**src/rtl/mem_port_if.sv**
```systemverilog
// Request/response channel between one master and the memory port arbiter.
// Handshake: a transfer happens on a rising clk edge where valid && ready.
// The master holds valid, we, addr and wdata stable until that edge, and
// valid never depends on ready. rsp_valid is a one-cycle strobe with no
// back-pressure.
interface mem_port_if #(
  parameter int ADDR_WIDTH = 4,
  parameter int DATA_WIDTH = 8
);
  logic                  valid;
  logic                  ready;
  logic                  we;
  logic [ADDR_WIDTH-1:0] addr;
  logic [DATA_WIDTH-1:0] wdata;
  logic                  rsp_valid;
  logic [DATA_WIDTH-1:0] rsp_rdata;

  modport master (
    output valid, we, addr, wdata,
    input  ready, rsp_valid, rsp_rdata
  );

  modport slave (
    input  valid, we, addr, wdata,
    output ready, rsp_valid, rsp_rdata
  );
endinterface

```
**src/rtl/mem_port_arbiter.sv**
```systemverilog
// Two-master arbiter in front of a single-port synchronous memory
// (registered read data). Round-robin or fixed priority, one access per cycle.
module mem_port_arbiter #(
  parameter int ADDR_WIDTH = 4,
  parameter int DATA_WIDTH = 8,
  parameter int FIXED_PRIO = 0
) (
  input  logic                  clk,
  input  logic                  rst_n,
  mem_port_if.slave             req0,
  mem_port_if.slave             req1,
  output logic [ADDR_WIDTH-1:0] mem_addr,
  output logic                  mem_wr_enb,
  output logic [DATA_WIDTH-1:0] mem_wr_data,
  input  logic [DATA_WIDTH-1:0] mem_rd_data,
  output logic                  o_dbg_last_grant,
  output logic                  o_dbg_pend_valid,
  output logic                  o_dbg_pend_owner
);

  logic r_last_grant;
  logic r_pend_valid;
  logic r_pend_owner;

  logic w_grant0;
  logic w_grant1;
  logic w_xfer;
  logic w_rd_accept;

  // r_last_grant = 1 means requester 1 won last, so requester 0 wins a tie.
  always_comb begin
    w_grant0 = 1'b0;
    w_grant1 = 1'b0;
    if (rst_n) begin
      if (req0.valid && req1.valid) begin
        if ((FIXED_PRIO != 0) || r_last_grant) begin
          w_grant0 = 1'b1;
        end else begin
          w_grant1 = 1'b1;
        end
      end else begin
        w_grant0 = req0.valid;
        w_grant1 = req1.valid;
      end
    end
  end

  assign req0.ready  = w_grant0;
  assign req1.ready  = w_grant1;
  assign w_xfer      = w_grant0 | w_grant1;
  assign w_rd_accept = w_xfer & ~mem_wr_enb;

  always_comb begin
    mem_addr    = '0;
    mem_wr_enb  = 1'b0;
    mem_wr_data = '0;
    if (w_grant0) begin
      mem_addr    = req0.addr;
      mem_wr_enb  = req0.we;
      mem_wr_data = req0.wdata;
    end else if (w_grant1) begin
      mem_addr    = req1.addr;
      mem_wr_enb  = req1.we;
      mem_wr_data = req1.wdata;
    end
  end

  always_ff @(posedge clk) begin
    if (!rst_n) begin
      r_last_grant <= 1'b1;
      r_pend_valid <= 1'b0;
      r_pend_owner <= 1'b0;
    end else begin
      if (w_xfer) begin
        r_last_grant <= w_grant1;
      end
      r_pend_valid <= w_rd_accept;
      if (w_rd_accept) begin
        r_pend_owner <= w_grant1;
      end
    end
  end

  // Gating with rst_n drops a response whose read was accepted just before reset.
  assign req0.rsp_valid = rst_n & r_pend_valid & ~r_pend_owner;
  assign req1.rsp_valid = rst_n & r_pend_valid &  r_pend_owner;
  assign req0.rsp_rdata = req0.rsp_valid ? mem_rd_data : '0;
  assign req1.rsp_rdata = req1.rsp_valid ? mem_rd_data : '0;

  assign o_dbg_last_grant = r_last_grant;
  assign o_dbg_pend_valid = r_pend_valid;
  assign o_dbg_pend_owner = r_pend_owner;

  a_grant_onehot : assert property (@(posedge clk) !(w_grant0 && w_grant1));

  a_req0_hold : assert property (@(posedge clk) disable iff (!rst_n)
    (req0.valid && !req0.ready) |=>
      (req0.valid && $stable(req0.we) && $stable(req0.addr) && $stable(req0.wdata)));

  a_req1_hold : assert property (@(posedge clk) disable iff (!rst_n)
    (req1.valid && !req1.ready) |=>
      (req1.valid && $stable(req1.we) && $stable(req1.addr) && $stable(req1.wdata)));

endmodule

```
**src/flat_wrapper.sv**
```systemverilog
// flat-port wrapper written by rule: the top's interface ports become plain ports
module mem_port_arbiter_flat 
#(
  parameter int ADDR_WIDTH = 4,
  parameter int DATA_WIDTH = 8,
  parameter int FIXED_PRIO = 0
)
  (clk, rst_n, mem_addr, mem_wr_enb, mem_wr_data, mem_rd_data, o_dbg_last_grant, o_dbg_pend_valid, o_dbg_pend_owner, req0_valid, req0_we, req0_addr, req0_wdata, req0_ready, req0_rsp_valid, req0_rsp_rdata, req1_valid, req1_we, req1_addr, req1_wdata, req1_ready, req1_rsp_valid, req1_rsp_rdata);
  mem_port_if #(.ADDR_WIDTH(ADDR_WIDTH), .DATA_WIDTH(DATA_WIDTH)) req0_i ();
  mem_port_if #(.ADDR_WIDTH(ADDR_WIDTH), .DATA_WIDTH(DATA_WIDTH)) req1_i ();
  input  logic clk;
  input  logic rst_n;
  output logic [ADDR_WIDTH-1:0] mem_addr;
  output logic mem_wr_enb;
  output logic [DATA_WIDTH-1:0] mem_wr_data;
  input  logic [DATA_WIDTH-1:0] mem_rd_data;
  output logic o_dbg_last_grant;
  output logic o_dbg_pend_valid;
  output logic o_dbg_pend_owner;
  input wire logic [$bits(req0_i.valid)-1:0] req0_valid;
  input wire logic [$bits(req0_i.we)-1:0] req0_we;
  input wire logic [$bits(req0_i.addr)-1:0] req0_addr;
  input wire logic [$bits(req0_i.wdata)-1:0] req0_wdata;
  output wire logic [$bits(req0_i.ready)-1:0] req0_ready;
  output wire logic [$bits(req0_i.rsp_valid)-1:0] req0_rsp_valid;
  output wire logic [$bits(req0_i.rsp_rdata)-1:0] req0_rsp_rdata;
  input wire logic [$bits(req1_i.valid)-1:0] req1_valid;
  input wire logic [$bits(req1_i.we)-1:0] req1_we;
  input wire logic [$bits(req1_i.addr)-1:0] req1_addr;
  input wire logic [$bits(req1_i.wdata)-1:0] req1_wdata;
  output wire logic [$bits(req1_i.ready)-1:0] req1_ready;
  output wire logic [$bits(req1_i.rsp_valid)-1:0] req1_rsp_valid;
  output wire logic [$bits(req1_i.rsp_rdata)-1:0] req1_rsp_rdata;
  assign req0_i.valid = req0_valid;
  assign req0_i.we = req0_we;
  assign req0_i.addr = req0_addr;
  assign req0_i.wdata = req0_wdata;
  assign req0_ready = req0_i.ready;
  assign req0_rsp_valid = req0_i.rsp_valid;
  assign req0_rsp_rdata = req0_i.rsp_rdata;
  assign req1_i.valid = req1_valid;
  assign req1_i.we = req1_we;
  assign req1_i.addr = req1_addr;
  assign req1_i.wdata = req1_wdata;
  assign req1_ready = req1_i.ready;
  assign req1_rsp_valid = req1_i.rsp_valid;
  assign req1_rsp_rdata = req1_i.rsp_rdata;
  mem_port_arbiter #(.ADDR_WIDTH(ADDR_WIDTH), .DATA_WIDTH(DATA_WIDTH), .FIXED_PRIO(FIXED_PRIO)) u_core (.clk(clk), .rst_n(rst_n), .req0(req0_i), .req1(req1_i), .mem_addr(mem_addr), .mem_wr_enb(mem_wr_enb), .mem_wr_data(mem_wr_data), .mem_rd_data(mem_rd_data), .o_dbg_last_grant(o_dbg_last_grant), .o_dbg_pend_valid(o_dbg_pend_valid), .o_dbg_pend_owner(o_dbg_pend_owner));
endmodule
```
**config.mk**
```make
export PLATFORM = asap7
export DESIGN_NAME = mem_port_arbiter_flat
export DESIGN_NICKNAME = d
export VERILOG_FILES = /design/src/rtl/mem_port_if.sv /design/src/rtl/mem_port_arbiter.sv /design/src/flat_wrapper.sv
export SDC_FILE = /design/constraint.sdc
export NUM_CORES = 1
export LEC_CHECK = 0
export BUFFER_PORTS_ARGS = -buffer_cell BUFx2_ASAP7_75t_R
export CAP_MARGIN = 20
export CORE_AREA = 1.5 1.5 6 6.2
export CORNER = BC
export CTS_BUF_LIST = BUFx16f_ASAP7_75t_R
export CTS_CLUSTER_DIAMETER = 40
export DETAILED_ROUTE_END_ITERATION = 16
export DIE_AREA = 0 0 7.5 7.7
export PLACE_DENSITY = 0.83
export SETUP_SLACK_MARGIN = 2.0
export SLEW_MARGIN = 10
export SYNTH_ARGS = -nofsm -noshare
export SYNTH_HDL_FRONTEND = slang
export SYNTH_SLANG_ARGS = --single-unit
```
**constraint.sdc**
```tcl
# times in ps, capacitances in fF
create_clock -name clk -period 270 [get_ports clk]
set_input_delay 27 -clock clk [delete_from_list [all_inputs] [get_ports clk]]
set_output_delay 27 -clock clk [all_outputs]
set_load 2 [all_outputs]
```
# [After elaboration in Yosys (flattened, before gate mapping)]
# Cells that the tools add are included.
[totals] reg_bits=3 output_inout_bits=36
[classes] n_mux=14 n_bitwise=7 reduce_logical=1
[ops] operator="$mux 8" n=4
[ops] operator="$mux 1" n=8
[ops] operator="$mux 4" n=2
[ops] operator="$and 1x1->1" n=4
[ops] operator="$not 1->1" n=2
[ops] operator="$logic_and 1x1->1" n=1
[ops] operator="$or 1x1->1" n=1

# [Logic depth before layout (Yosys ltp)]
# Gate-level depths: netlist (run 1).
[logic_depth] word_depth=7 mapped_depth=4 mapped_depth_nobuf=4

# [Worst setup path after synthesis (run 1)]
# OpenSTA, ideal clock, no wires.
[synth_timing] path_type="register to output" from="register u_core.r_last_grant (netlist: u_core.o_dbg_last_grant)" to="output mem_addr[0]" arrival_ps=120.2 path_slack_ps=122.8 path_stages_with_launch=5 path_buffers=1 cell_sequence="DFFHQNx1 -> NAND2x2 -> AND3x4 -> BUFx12f -> AO32x2"
[synth_via] word_cells_on_any_way=8
[synth_rtl] item="start, declared" line_no="mem_port_arbiter.sv:21" text="logic r_last_grant;"
[synth_rtl] item="start signal, assigned" line_no="mem_port_arbiter.sv:75" text="r_last_grant <= w_grant1;"
[synth_rtl] item="$mux 1" line_no="mem_port_arbiter.sv:36" text="if ((FIXED_PRIO != 0) || r_last_grant) begin"
[synth_rtl] item="$mux 1" line_no="mem_port_arbiter.sv:35" text="if (req0.valid && req1.valid) begin"
[synth_rtl] item="$mux 1" line_no="mem_port_arbiter.sv:34" text="if (rst_n) begin"
[synth_rtl] item="named net req0_ready" line_no="flat_wrapper.sv:24" text="output wire logic [$bits(req0_i.ready)-1:0] req0_ready;"
[synth_rtl] item="$mux 4" line_no="mem_port_arbiter.sv:57" text="if (w_grant0) begin"
[synth_rtl] item="end, declared" line_no="flat_wrapper.sv:13" text="output logic [ADDR_WIDTH-1:0] mem_addr;"
# The timed path passes the listed nets, and every way through them passes these cells.

# [Final worst setup path (run 1)]
[layout_timing] from="register u_core.r_last_grant (netlist: u_core.o_dbg_last_grant)" to="output mem_wr_data[2]"
[layout_via] elab_chain_len=5 word_cells_on_any_way=8
[layout_rtl] item="$mux 1" line_no="mem_port_arbiter.sv:36"
[layout_rtl] item="$mux 1" line_no="mem_port_arbiter.sv:35"
[layout_rtl] item="$mux 1" line_no="mem_port_arbiter.sv:34"
[layout_rtl] item="$mux 8" line_no="mem_port_arbiter.sv:61" text="end else if (w_grant1) begin"
[layout_rtl] item="$mux 8 (*)" line_no="mem_port_arbiter.sv:57"
[layout_rtl] item="end, declared" line_no="flat_wrapper.sv:15" text="output logic [DATA_WIDTH-1:0] mem_wr_data;"
# Mark *: on every way between the ends. The rest lies on a longest branch, timed or not.

==> results_dict.tcl, run 1 <==
set metrics [dict create \
    status "finished clean" \
    postRouteWirelength_um 291 \
    root_buffer "BUFx16f" \
    dieArea_um2 57.8 \
    slew_headroom 0.840 \
    slowest_delay_ps 45 \
    grt_use_m3 0.0980 \
    rows 16 \
    synthAdderAreaFrac 0 \
    multi_input_area_um2 4.51 \
    gp_congestion 0.550 \
    cts-hold-fix-buffers 0 \
    ant_nets 0 \
    mostFrequentLayoutCells "BUFx2 (73), AND2x2 (18), AO32x2 (11)" \
    die_w_um 7.50 \
    finalMaxSlewViolations 0 \
    p_leak_nw 8.71 \
    viasPerCell 5.62 \
    cts_made_buffers 3 \
    ys_warn_count 1 \
    dpl.hpwl_um 252 \
    synth_area_um2 6.52 \
    worst_path_dominant_cell_family "flip-flops" \
    hold_start "req1_we" \
    r2r_slack_ps 132 \
    synth_comb_area_leader "simple AND/OR/NAND/NOR gates" \
    synth-simple-area-share 0.349 \
    htree_levels 1 \
    worstSetupPathType "reg -> out" \
    grt_busiest_layer "M2" \
    peakVddDrop_mv 5.92 \
    min_period_ps 185 \
    grt_max_degree 22 \
    m4_usage 0.0529 \
    synth-seq-cells 3 \
    hold_viol 0 \
    start_util 0.337 \
    wl_per_cell_um 1.80 \
    cts_buffer_depth 2 \
    cp-end-kind "output pin" \
    yosys.cell_types.count 18 \
    drcViolationCount 0 \
    layout-drive-gt1-share 0.877 \
    path_buf_inv 1 \
    finalCritPeriodShare 0.685 \
    cts_tree "done" \
    io_buffers 73 \
    grt_pass1_vias 898 \
    avgSynthCellArea_um2 0.110 \
    p_total_mw 0.185 \
    cp_cell_sequence "NAND2x2 > AND3x4 > AO32x2 > BUFx2" \
    io_pins 74 \
    cp_max_fo 14 \
    cts_setup_buffers 0 \
    synthToLayoutAreaGrowth_pct 100 \
    grt_pass1_wl_um 444 \
    drt_iter0_markers 15 \
    layout.nets 169 \
    firstDrtPassIters 4 \
    max_freq_mhz 5410 \
    hold_ws_ps 24.4 \
    die_h_um 7.70 \
    tightest_slew_ps 51.2 \
    fin_setup_tns_ps 0 \
    r2r-end "u_core.o_dbg_pend_owner" \
    min_to "u_core.o_dbg_pend_valid" \
    synthesis.nets 97 \
    clock_latency_ps 26 \
    diodes 0 \
    grt_use_total 0.0603 \
    synth_compound_area_frac 0.342 \
    crit_slowest_cell "DFFHQNx1" \
    hold_class "in -> reg" \
    post-place-ws_ps 109 \
    synth_seq_area_share 0.134 \
    coreArea_um2 19.4 \
    min_path_cells 4 \
    yosys.area_share.xor_xnor 0 \
    rr_worst_depth 3 \
    rsz0062_at_grt "false" \
    clock-sinks 3 \
    clk_pin_slew_ps 5 \
    worst_clock_skew_ps 0.530 \
    synthCells 59 \
    cp-start-kind "flop" \
    ctsResizeCount 0 \
    finalWorstSetupSlack_ps 85.2 \
    setup_viol 0 \
    seqCellArea_um2 0.875 \
    worstPathArrival_ps 158 \
    fillers 132 \
    drv_cap 0 \
    grt.m2_usage 0.105 \
    power_density_nw_per_um2 14200 \
    layout_commonest_cell "BUFx2" \
    r2r-start "u_core.o_dbg_last_grant" \
    gr-total-overflow 0 \
    vias 910 \
    critPathRequiredTime_ps 243 \
]
==> metal layers <==
layer  vias up  wire length, um
M7           -                0
M5           0               36
M1         354                -
M2         415               86
M4          38               55
M3         103              113
M6           0                0
==> layout make-up <==
cell class | count | share of cell area
Multi-Input combinational cell | 42 | 0.346
Timing Repair Buffer | 73 | 0.408
Sequential cell | 3 | 0.0671
Clock inverter | 1 | 0.00336
Clock buffer | 3 | 0.0738
Tap cell | 32 | 0.0716
Inverter | 8 | 0.0302
==> where the power goes <==
group / internal (mW) / switching, mW
combinational: 0.0257 / 0.0201
sequential: 0.0185 / 0.00120
clock: 0.101 / 0.0180
==> registers in the layout, indices dropped and copies added, names as in the netlist <==
register and flops:
u_core.o_dbg_pend_owner 1, u_core.o_dbg_pend_valid 1, u_core.o_dbg_last_grant 1
==> kinds of logic (layout without fill, tap and decap cells) <==
logic type | after synthesis | count (layout)
and+or+nand+nor | 24 | 24
AOI/OAI and AO/OA | 18 | 18
buffers and inverters | 14 | 85
DFF | 3 | 3
==> stage by stage <==
step                      area (um2)  cells   util
after floorplan                 6.52     59      -
after global placement          12.0    158  0.621
after detailed placement        12.0    158  0.621
after CTS                       13.0    162  0.673
after global routing            13.0    162  0.673
final                           13.0    162  0.673
==> worst register-to-register path, stage delays in order (launching register included) <==
cell and delay (ps):
DFFHQNx1 45, OA21x2 34, OA211x2 35, AO21x2 18
==> cells in the mapped netlist, drive strengths merged <==
| master | n | area share |
|---|---|---|
| AO32 | 13 | 0.26 |
| AND2 | 18 | 0.24 |
| OA21 | 1 | 0.016 |
| BUF | 6 | 0.11 |
| NOR2 | 1 | 0.013 |
| OA211 | 2 | 0.036 |
| NAND2 | 1 | 0.022 |
| INV | 8 | 0.060 |
| DFFHQN | 3 | 0.13 |
| AOI21 | 1 | 0.018 |
| AND3 | 4 | 0.072 |
| AO21 | 1 | 0.016 |
==> worst max-delay path by stage <==
| stage | start | endpoint | cells after the start |
|---|---|---|---|
| final | u_core.o_dbg_last_grant | mem_wr_data[2] | 4 |
| after global routing | u_core.o_dbg_last_grant | mem_wr_data[2] | 4 |
| after CTS | u_core.o_dbg_last_grant | mem_wr_data[1] | 4 |
| after detailed placement | rst_n | mem_wr_data[2] | 4 |
| after global placement | rst_n | mem_wr_data[4] | 4 |
| after floorplan | u_core.o_dbg_last_grant | mem_addr[0] | 4 |
(Power assumes the default switching activity.)
==> inputs of run 2 (changes only) <==
CORE_AREA = 1.5 1.5 6.2 6.4   (was 1.5 1.5 6 6.2)
DIE_AREA = 0 0 7.7 7.9   (was 0 0 7.5 7.7)
PLACE_DENSITY = 0.77   (was 0.83)
clock period = 175 ps   (was 270 ps; I/O delays follow)
==> results_dict.tcl, run 2 (synthesis gave the netlist of run 1 again) <==
set metrics [dict create \
    p_int_mw 0.233 \
    cts_buffer_depth 2 \
    drcViolationCount 0 \
    m4WireLength_um 69 \
    die_w_um 7.70 \
    rows 17 \
    synthToLayoutAreaGrowth_pct 115 \
    cp_max_fo 7 \
    wl_per_cell_um 1.71 \
    coreArea_um2 21.3 \
    p_comb_frac 0.275 \
    finalCritPeriodShare 0.974 \
    cts_tree "done" \
    worst_clock_skew_ps 0.821 \
    p_clk_frac 0.625 \
    r2r-end "u_core.o_dbg_pend_owner" \
    fillers 123 \
    layout_commonest_cell "BUFx2" \
    clk_pin_slew_ps 5 \
    cp-start-kind "flop" \
    drv_cap 0 \
    vias 877 \
    multi_input_area_um2 4.71 \
    cts-hold-fix-buffers 0 \
    start_util 0.306 \
    cpMostUsedCell "BUFx3" \
    dieArea_um2 60.8 \
    peakVddDrop_mv 8.14 \
    firstDrtPassIters 4 \
    r2r_slack_ps 44 \
    m2_length_um 104 \
    pwr-share-seq 0.100 \
    postRouteWirelength_um 293 \
    layout-drive-gt1-share 0.883 \
    p_leak_nw 9.55 \
    drt_iter0_markers 9 \
    grt_max_degree 18 \
    rsz0062_at_grt "true" \
    crit_end "mem_wr_data[6]" \
    setup_viol 0 \
    m3WireLength_um 95 \
    net-switching-power_mw 0.0637 \
    mostFrequentLayoutCells "BUFx2 (62), AND2x2 (18), BUFx3 (17)" \
    finalMaxSlewViolations 0 \
    worstSetupPathType "reg -> out" \
    layout.nets 176 \
    slew_headroom 0.874 \
    critPathRequiredTime_ps 158 \
    hold_viol 0 \
    max_freq_mhz 5870 \
    root_buffer "BUFx16f" \
    seqCellArea_um2 0.875 \
    dpl.hpwl_um 251 \
    fin_setup_tns_ps 0 \
    die_h_um 7.90 \
    diodes 0 \
    cp_cell_sequence "BUFx3 > NAND2x2 > AND3x4 > AO32x2 > BUFx3" \
    slowest_delay_ps 38 \
    grt_pass1_vias 896 \
    gp_congestion 0.548 \
    clock_latency_ps 26 \
    htree_levels 1 \
    ant_nets 0 \
    crit_slowest_cell "DFFHQNx1" \
    worstPathArrival_ps 153 \
    cp-end-kind "output pin" \
    cp-startpoint "u_core.o_dbg_last_grant" \
    min_period_ps 170 \
    gr-total-overflow 0 \
    grt_use_total 0.0550 \
    tightest_slew_ps 40.4 \
    switching_share 0.215 \
    clock-sinks 3 \
    cts_made_buffers 3 \
    rr_worst_depth 5 \
    status "finished clean" \
    hold_class "in -> reg" \
    grt_pass1_wl_um 412 \
    io_buffers 73 \
    r2r-start "u_core.o_dbg_last_grant" \
    io_pins 74 \
    p_total_mw 0.296 \
    viasPerCell 5.13 \
    power_density_nw_per_um2 21200 \
]
[run 2: cell types whose count changed in the layout (fill, tap and decap cells not counted)]
cell    before  now
BUFx3        0   17
BUFx2       73   62
AND3x4       1    2
[run 2: worst max-delay path, delay by kind of cell, from the launching register on]
family	cells	cell delay, ps
buffers and inverters	2	32
AOI/OAI and AO/OA	1	27
DFF	1	38
and+or+nand+nor	2	29
[run 2: metrics by stage]
stage          utilization  cells  hold WS, ps  area (um2)  worst slack [ps]
6_report             0.656    171         16.2        14.0              4.62
5_1_grt              0.656    171         18.5        14.0             0.984
4_1_cts              0.622    166         15.9        13.3              2.50
3_5_place_dp         0.571    161         42.8        12.2              27.0
3_3_place_gp         0.571    161         42.1        12.2              31.0
2_1_floorplan            -     59         28.4        6.52              37.3
[run 2: how the worst min path moves through the flow]
stage,start,end,slack (ps),cells after the start
floorplan,req1_we,u_core.o_dbg_pend_valid,28,3
global placement,req1_we,u_core.o_dbg_pend_valid,42,4
detailed placement,req1_we,u_core.o_dbg_pend_valid,43,4
CTS,req1_we,u_core.o_dbg_pend_valid,16,4
global route,req1_we,u_core.o_dbg_pend_valid,19,4
finish,req1_we,u_core.o_dbg_pend_valid,16,4
[run 2: cell type report]
type                            instances  area share
Sequential cell                         3      0.0626
Clock buffer                            3      0.0688
Tap cell                               34      0.0709
Clock inverter                          1     0.00313
Timing Repair Buffer                   79       0.430
Multi-Input combinational cell         43       0.337
Inverter                                8      0.0282
[run 2: power groups by stage]
| stage | Clock (mW) | Sequential, mW | Combinational [mW] |
|---|---|---|---|
| detailed placement | 0 | 0.0308 | 0.0717 |
| finish | 0.185 | 0.0297 | 0.0815 |
| CTS | 0.186 | 0.0302 | 0.0731 |
| global placement | 0 | 0.0306 | 0.0712 |
| floorplan | 0 | 0.0306 | 0.0400 |
| global route | 0.188 | 0.0298 | 0.0851 |
[run 2: timing repair]
action                                 4_1_cts  5_1_grt
pin swaps                                    0        5
cloned                                       0        1
resized for setup                            0       12
endpoints found under the hold margin        0        0
setup buffers                                1        4
setup endpoints to repair                   11       11
[run 2: metal layers]
layer | share of wire | GRT usage
M2 | 0.35 | 0.103
M6 | 0 | 0
M5 | 0.078 | 0.0380
M7 | 0 | 0
M4 | 0.24 | 0.0587
M3 | 0.32 | 0.0780
==> inputs of run 3 (changes only) <==
CELL_PAD_IN_SITES_DETAIL_PLACEMENT = 1   (was not set)
CELL_PAD_IN_SITES_GLOBAL_PLACEMENT = 2   (was not set)
CORE_AREA = 1.5 1.5 8.5 8.7   (was 1.5 1.5 6.2 6.4)
DIE_AREA = 0 0 10 10.2   (was 0 0 7.7 7.9)
PLACE_DENSITY = not set   (was 0.77)
PLACE_DENSITY_LB_ADDON = 0.1   (was not set)
==> results_dict.tcl, run 3 (synthesis gave the netlist of run 1 again) <==
set metrics [dict create \
    layout_commonest_cell "BUFx2" \
    viasPerCell 4.99 \
    rows 26 \
    p_comb_frac 0.265 \
    cts_tree "done" \
    grt_pass1_wl_um 488 \
    min_path_cells 4 \
    clock-sinks 3 \
    htree_levels 1 \
    slew_headroom 0.824 \
    grt_pass1_vias 929 \
    setup_viol 0 \
    r2r_slack_ps 41 \
    r2r-start "u_core.o_dbg_last_grant" \
    wl_per_cell_um 1.88 \
    root_buffer "BUFx16f" \
    grt_max_degree 23 \
    p_int_mw 0.230 \
    drcViolationCount 0 \
    firstDrtPassIters 4 \
    min_to "u_core.o_dbg_pend_valid" \
    p_total_mw 0.294 \
    diodes 0 \
    dpl.hpwl_um 287 \
    gp_congestion 0.495 \
    critPathRequiredTime_ps 158 \
    r2r-end "u_core.o_dbg_pend_owner" \
    cts_setup_buffers 0 \
    rsz0062_at_grt "true" \
    io_pins 74 \
    max_freq_mhz 5800 \
    worstSetupPathType "reg -> out" \
    gr-total-overflow 0 \
    dp.cells 178 \
    worstPathArrival_ps 155 \
    hold_start "req1_we" \
    p_leak_nw 9.34 \
    cp-start-kind "flop" \
    layout-drive-gt1-share 0.886 \
    cp-end-kind "output pin" \
    grt_use_total 0.0401 \
    synthToLayoutAreaGrowth_pct 117 \
    cp_max_fo 7 \
    min_period_ps 172 \
    peakVddDrop_mv 4.24 \
    power_density_nw_per_um2 20700 \
    p_clk_frac 0.630 \
    dieArea_um2 102 \
    hold_ws_ps 16.1 \
    path_buf_inv 1 \
    die_w_um 10 \
    cp_cell_sequence "NAND2x2 > AND3x4 > AO32x2 > BUFx3" \
    vias 918 \
    tightest_slew_ps 56.3 \
    hold_viol 0 \
    worst_path_dominant_cell_family "flip-flops" \
    finalNonFillerCells 184 \
    crit_slowest_cell "DFFHQNx2" \
    start_util 0.133 \
    layout.nets 171 \
    slowest_delay_ps 49 \
    drv_cap 0 \
    cts_buffer_depth 2 \
    pwr-share-seq 0.105 \
    rr_worst_depth 4 \
    hold_class "in -> reg" \
    drt_iter0_markers 6 \
    cts_made_buffers 3 \
    switching_share 0.216 \
    finalMaxSlewViolations 0 \
    clock_latency_ps 26 \
    postRouteWirelength_um 345 \
    ant_nets 0 \
    die_h_um 10.2 \
    net-switching-power_mw 0.0635 \
    clk_pin_slew_ps 5 \
    io_buffers 73 \
    worst_clock_skew_ps 0.520 \
    mostFrequentLayoutCells "BUFx2 (61), AND2x2 (18), AO32x2 (11), BUFx3 (11), INVx1 (6)" \
    coreArea_um2 48.9 \
    status "finished clean" \
    finalCritPeriodShare 0.985 \
]
-- run 3: changes by cell type in the layout (fill, tap and decap cells not counted), sizes merged --
cell  delta
OA21     +1
BUF      -6
-- run 3: cell type report --
type	instances	area, um2
Timing Repair Buffer	73	5.55
Tap cell	52	1.52
Clock inverter	1	0.0437
Fill cell	306	34.7
Multi-Input combinational cell	44	4.81
Sequential cell	3	0.889
Clock buffer	3	0.962
Inverter	8	0.394
-- run 3: worst max-delay path by stage --
stage / from / to / slack, ps / cells past startpoint
final: u_core.o_dbg_last_grant / mem_addr[2] / 3 / 4
after global routing: u_core.o_dbg_last_grant / mem_addr[2] / -0.7 / 4
after floorplan: u_core.o_dbg_last_grant / mem_addr[0] / 37 / 4
after detailed placement: u_core.o_dbg_last_grant / mem_addr[1] / 28 / 4
after global placement: u_core.o_dbg_last_grant / mem_addr[1] / 28 / 4
after CTS: u_core.o_dbg_last_grant / mem_addr[0] / 1 / 4
-- run 3: routing by layer --
metal / track usage / wire (um)
M2: 0.0557 / 99
M3: 0.0829 / 160
M4: 0.0203 / 29
M5: 0.0398 / 56
M6: 0 / 0
M7: 0 / 0
-- run 3: tightest hold or removal path: stages --
cell	delay [ps]
BUFx2	11
INVx1	7
AOI21x1	10
NOR2x1	7
-- run 3: per-stage QoR --
step / worst slack, ps / TNS, ps / cell area, um2 / util
after floorplan: 37.3 / 0 / 6.52 / -
after CTS: 1.13 / 0 / 13.9 / 0.285
after global routing: -0.737 / -2.67 / 14.2 / 0.290
after global placement: 28.3 / 0 / 12.6 / 0.258
after detailed placement: 27.7 / 0 / 12.6 / 0.258
final: 2.56 / 0 / 14.2 / 0.290
-- run 3: power by group through the flow --
stage          clock (mW)  combinational [mW]  sequential, mW
2_1_floorplan           0              0.0400          0.0306
3_3_place_gp            0              0.0720          0.0307
3_5_place_dp            0              0.0722          0.0307
4_1_cts             0.186              0.0751          0.0309
5_1_grt             0.188              0.0813          0.0309
6_report            0.185              0.0776          0.0308
-- run 3: timing repair --
action / 4_1_cts / 5_1_grt
pin swaps: 1 / 16
setup endpoints to repair: 11 / 12
gates resized for setup: 2 / 13
hold buffers: 0 / 0
gates cloned: 2 / 0
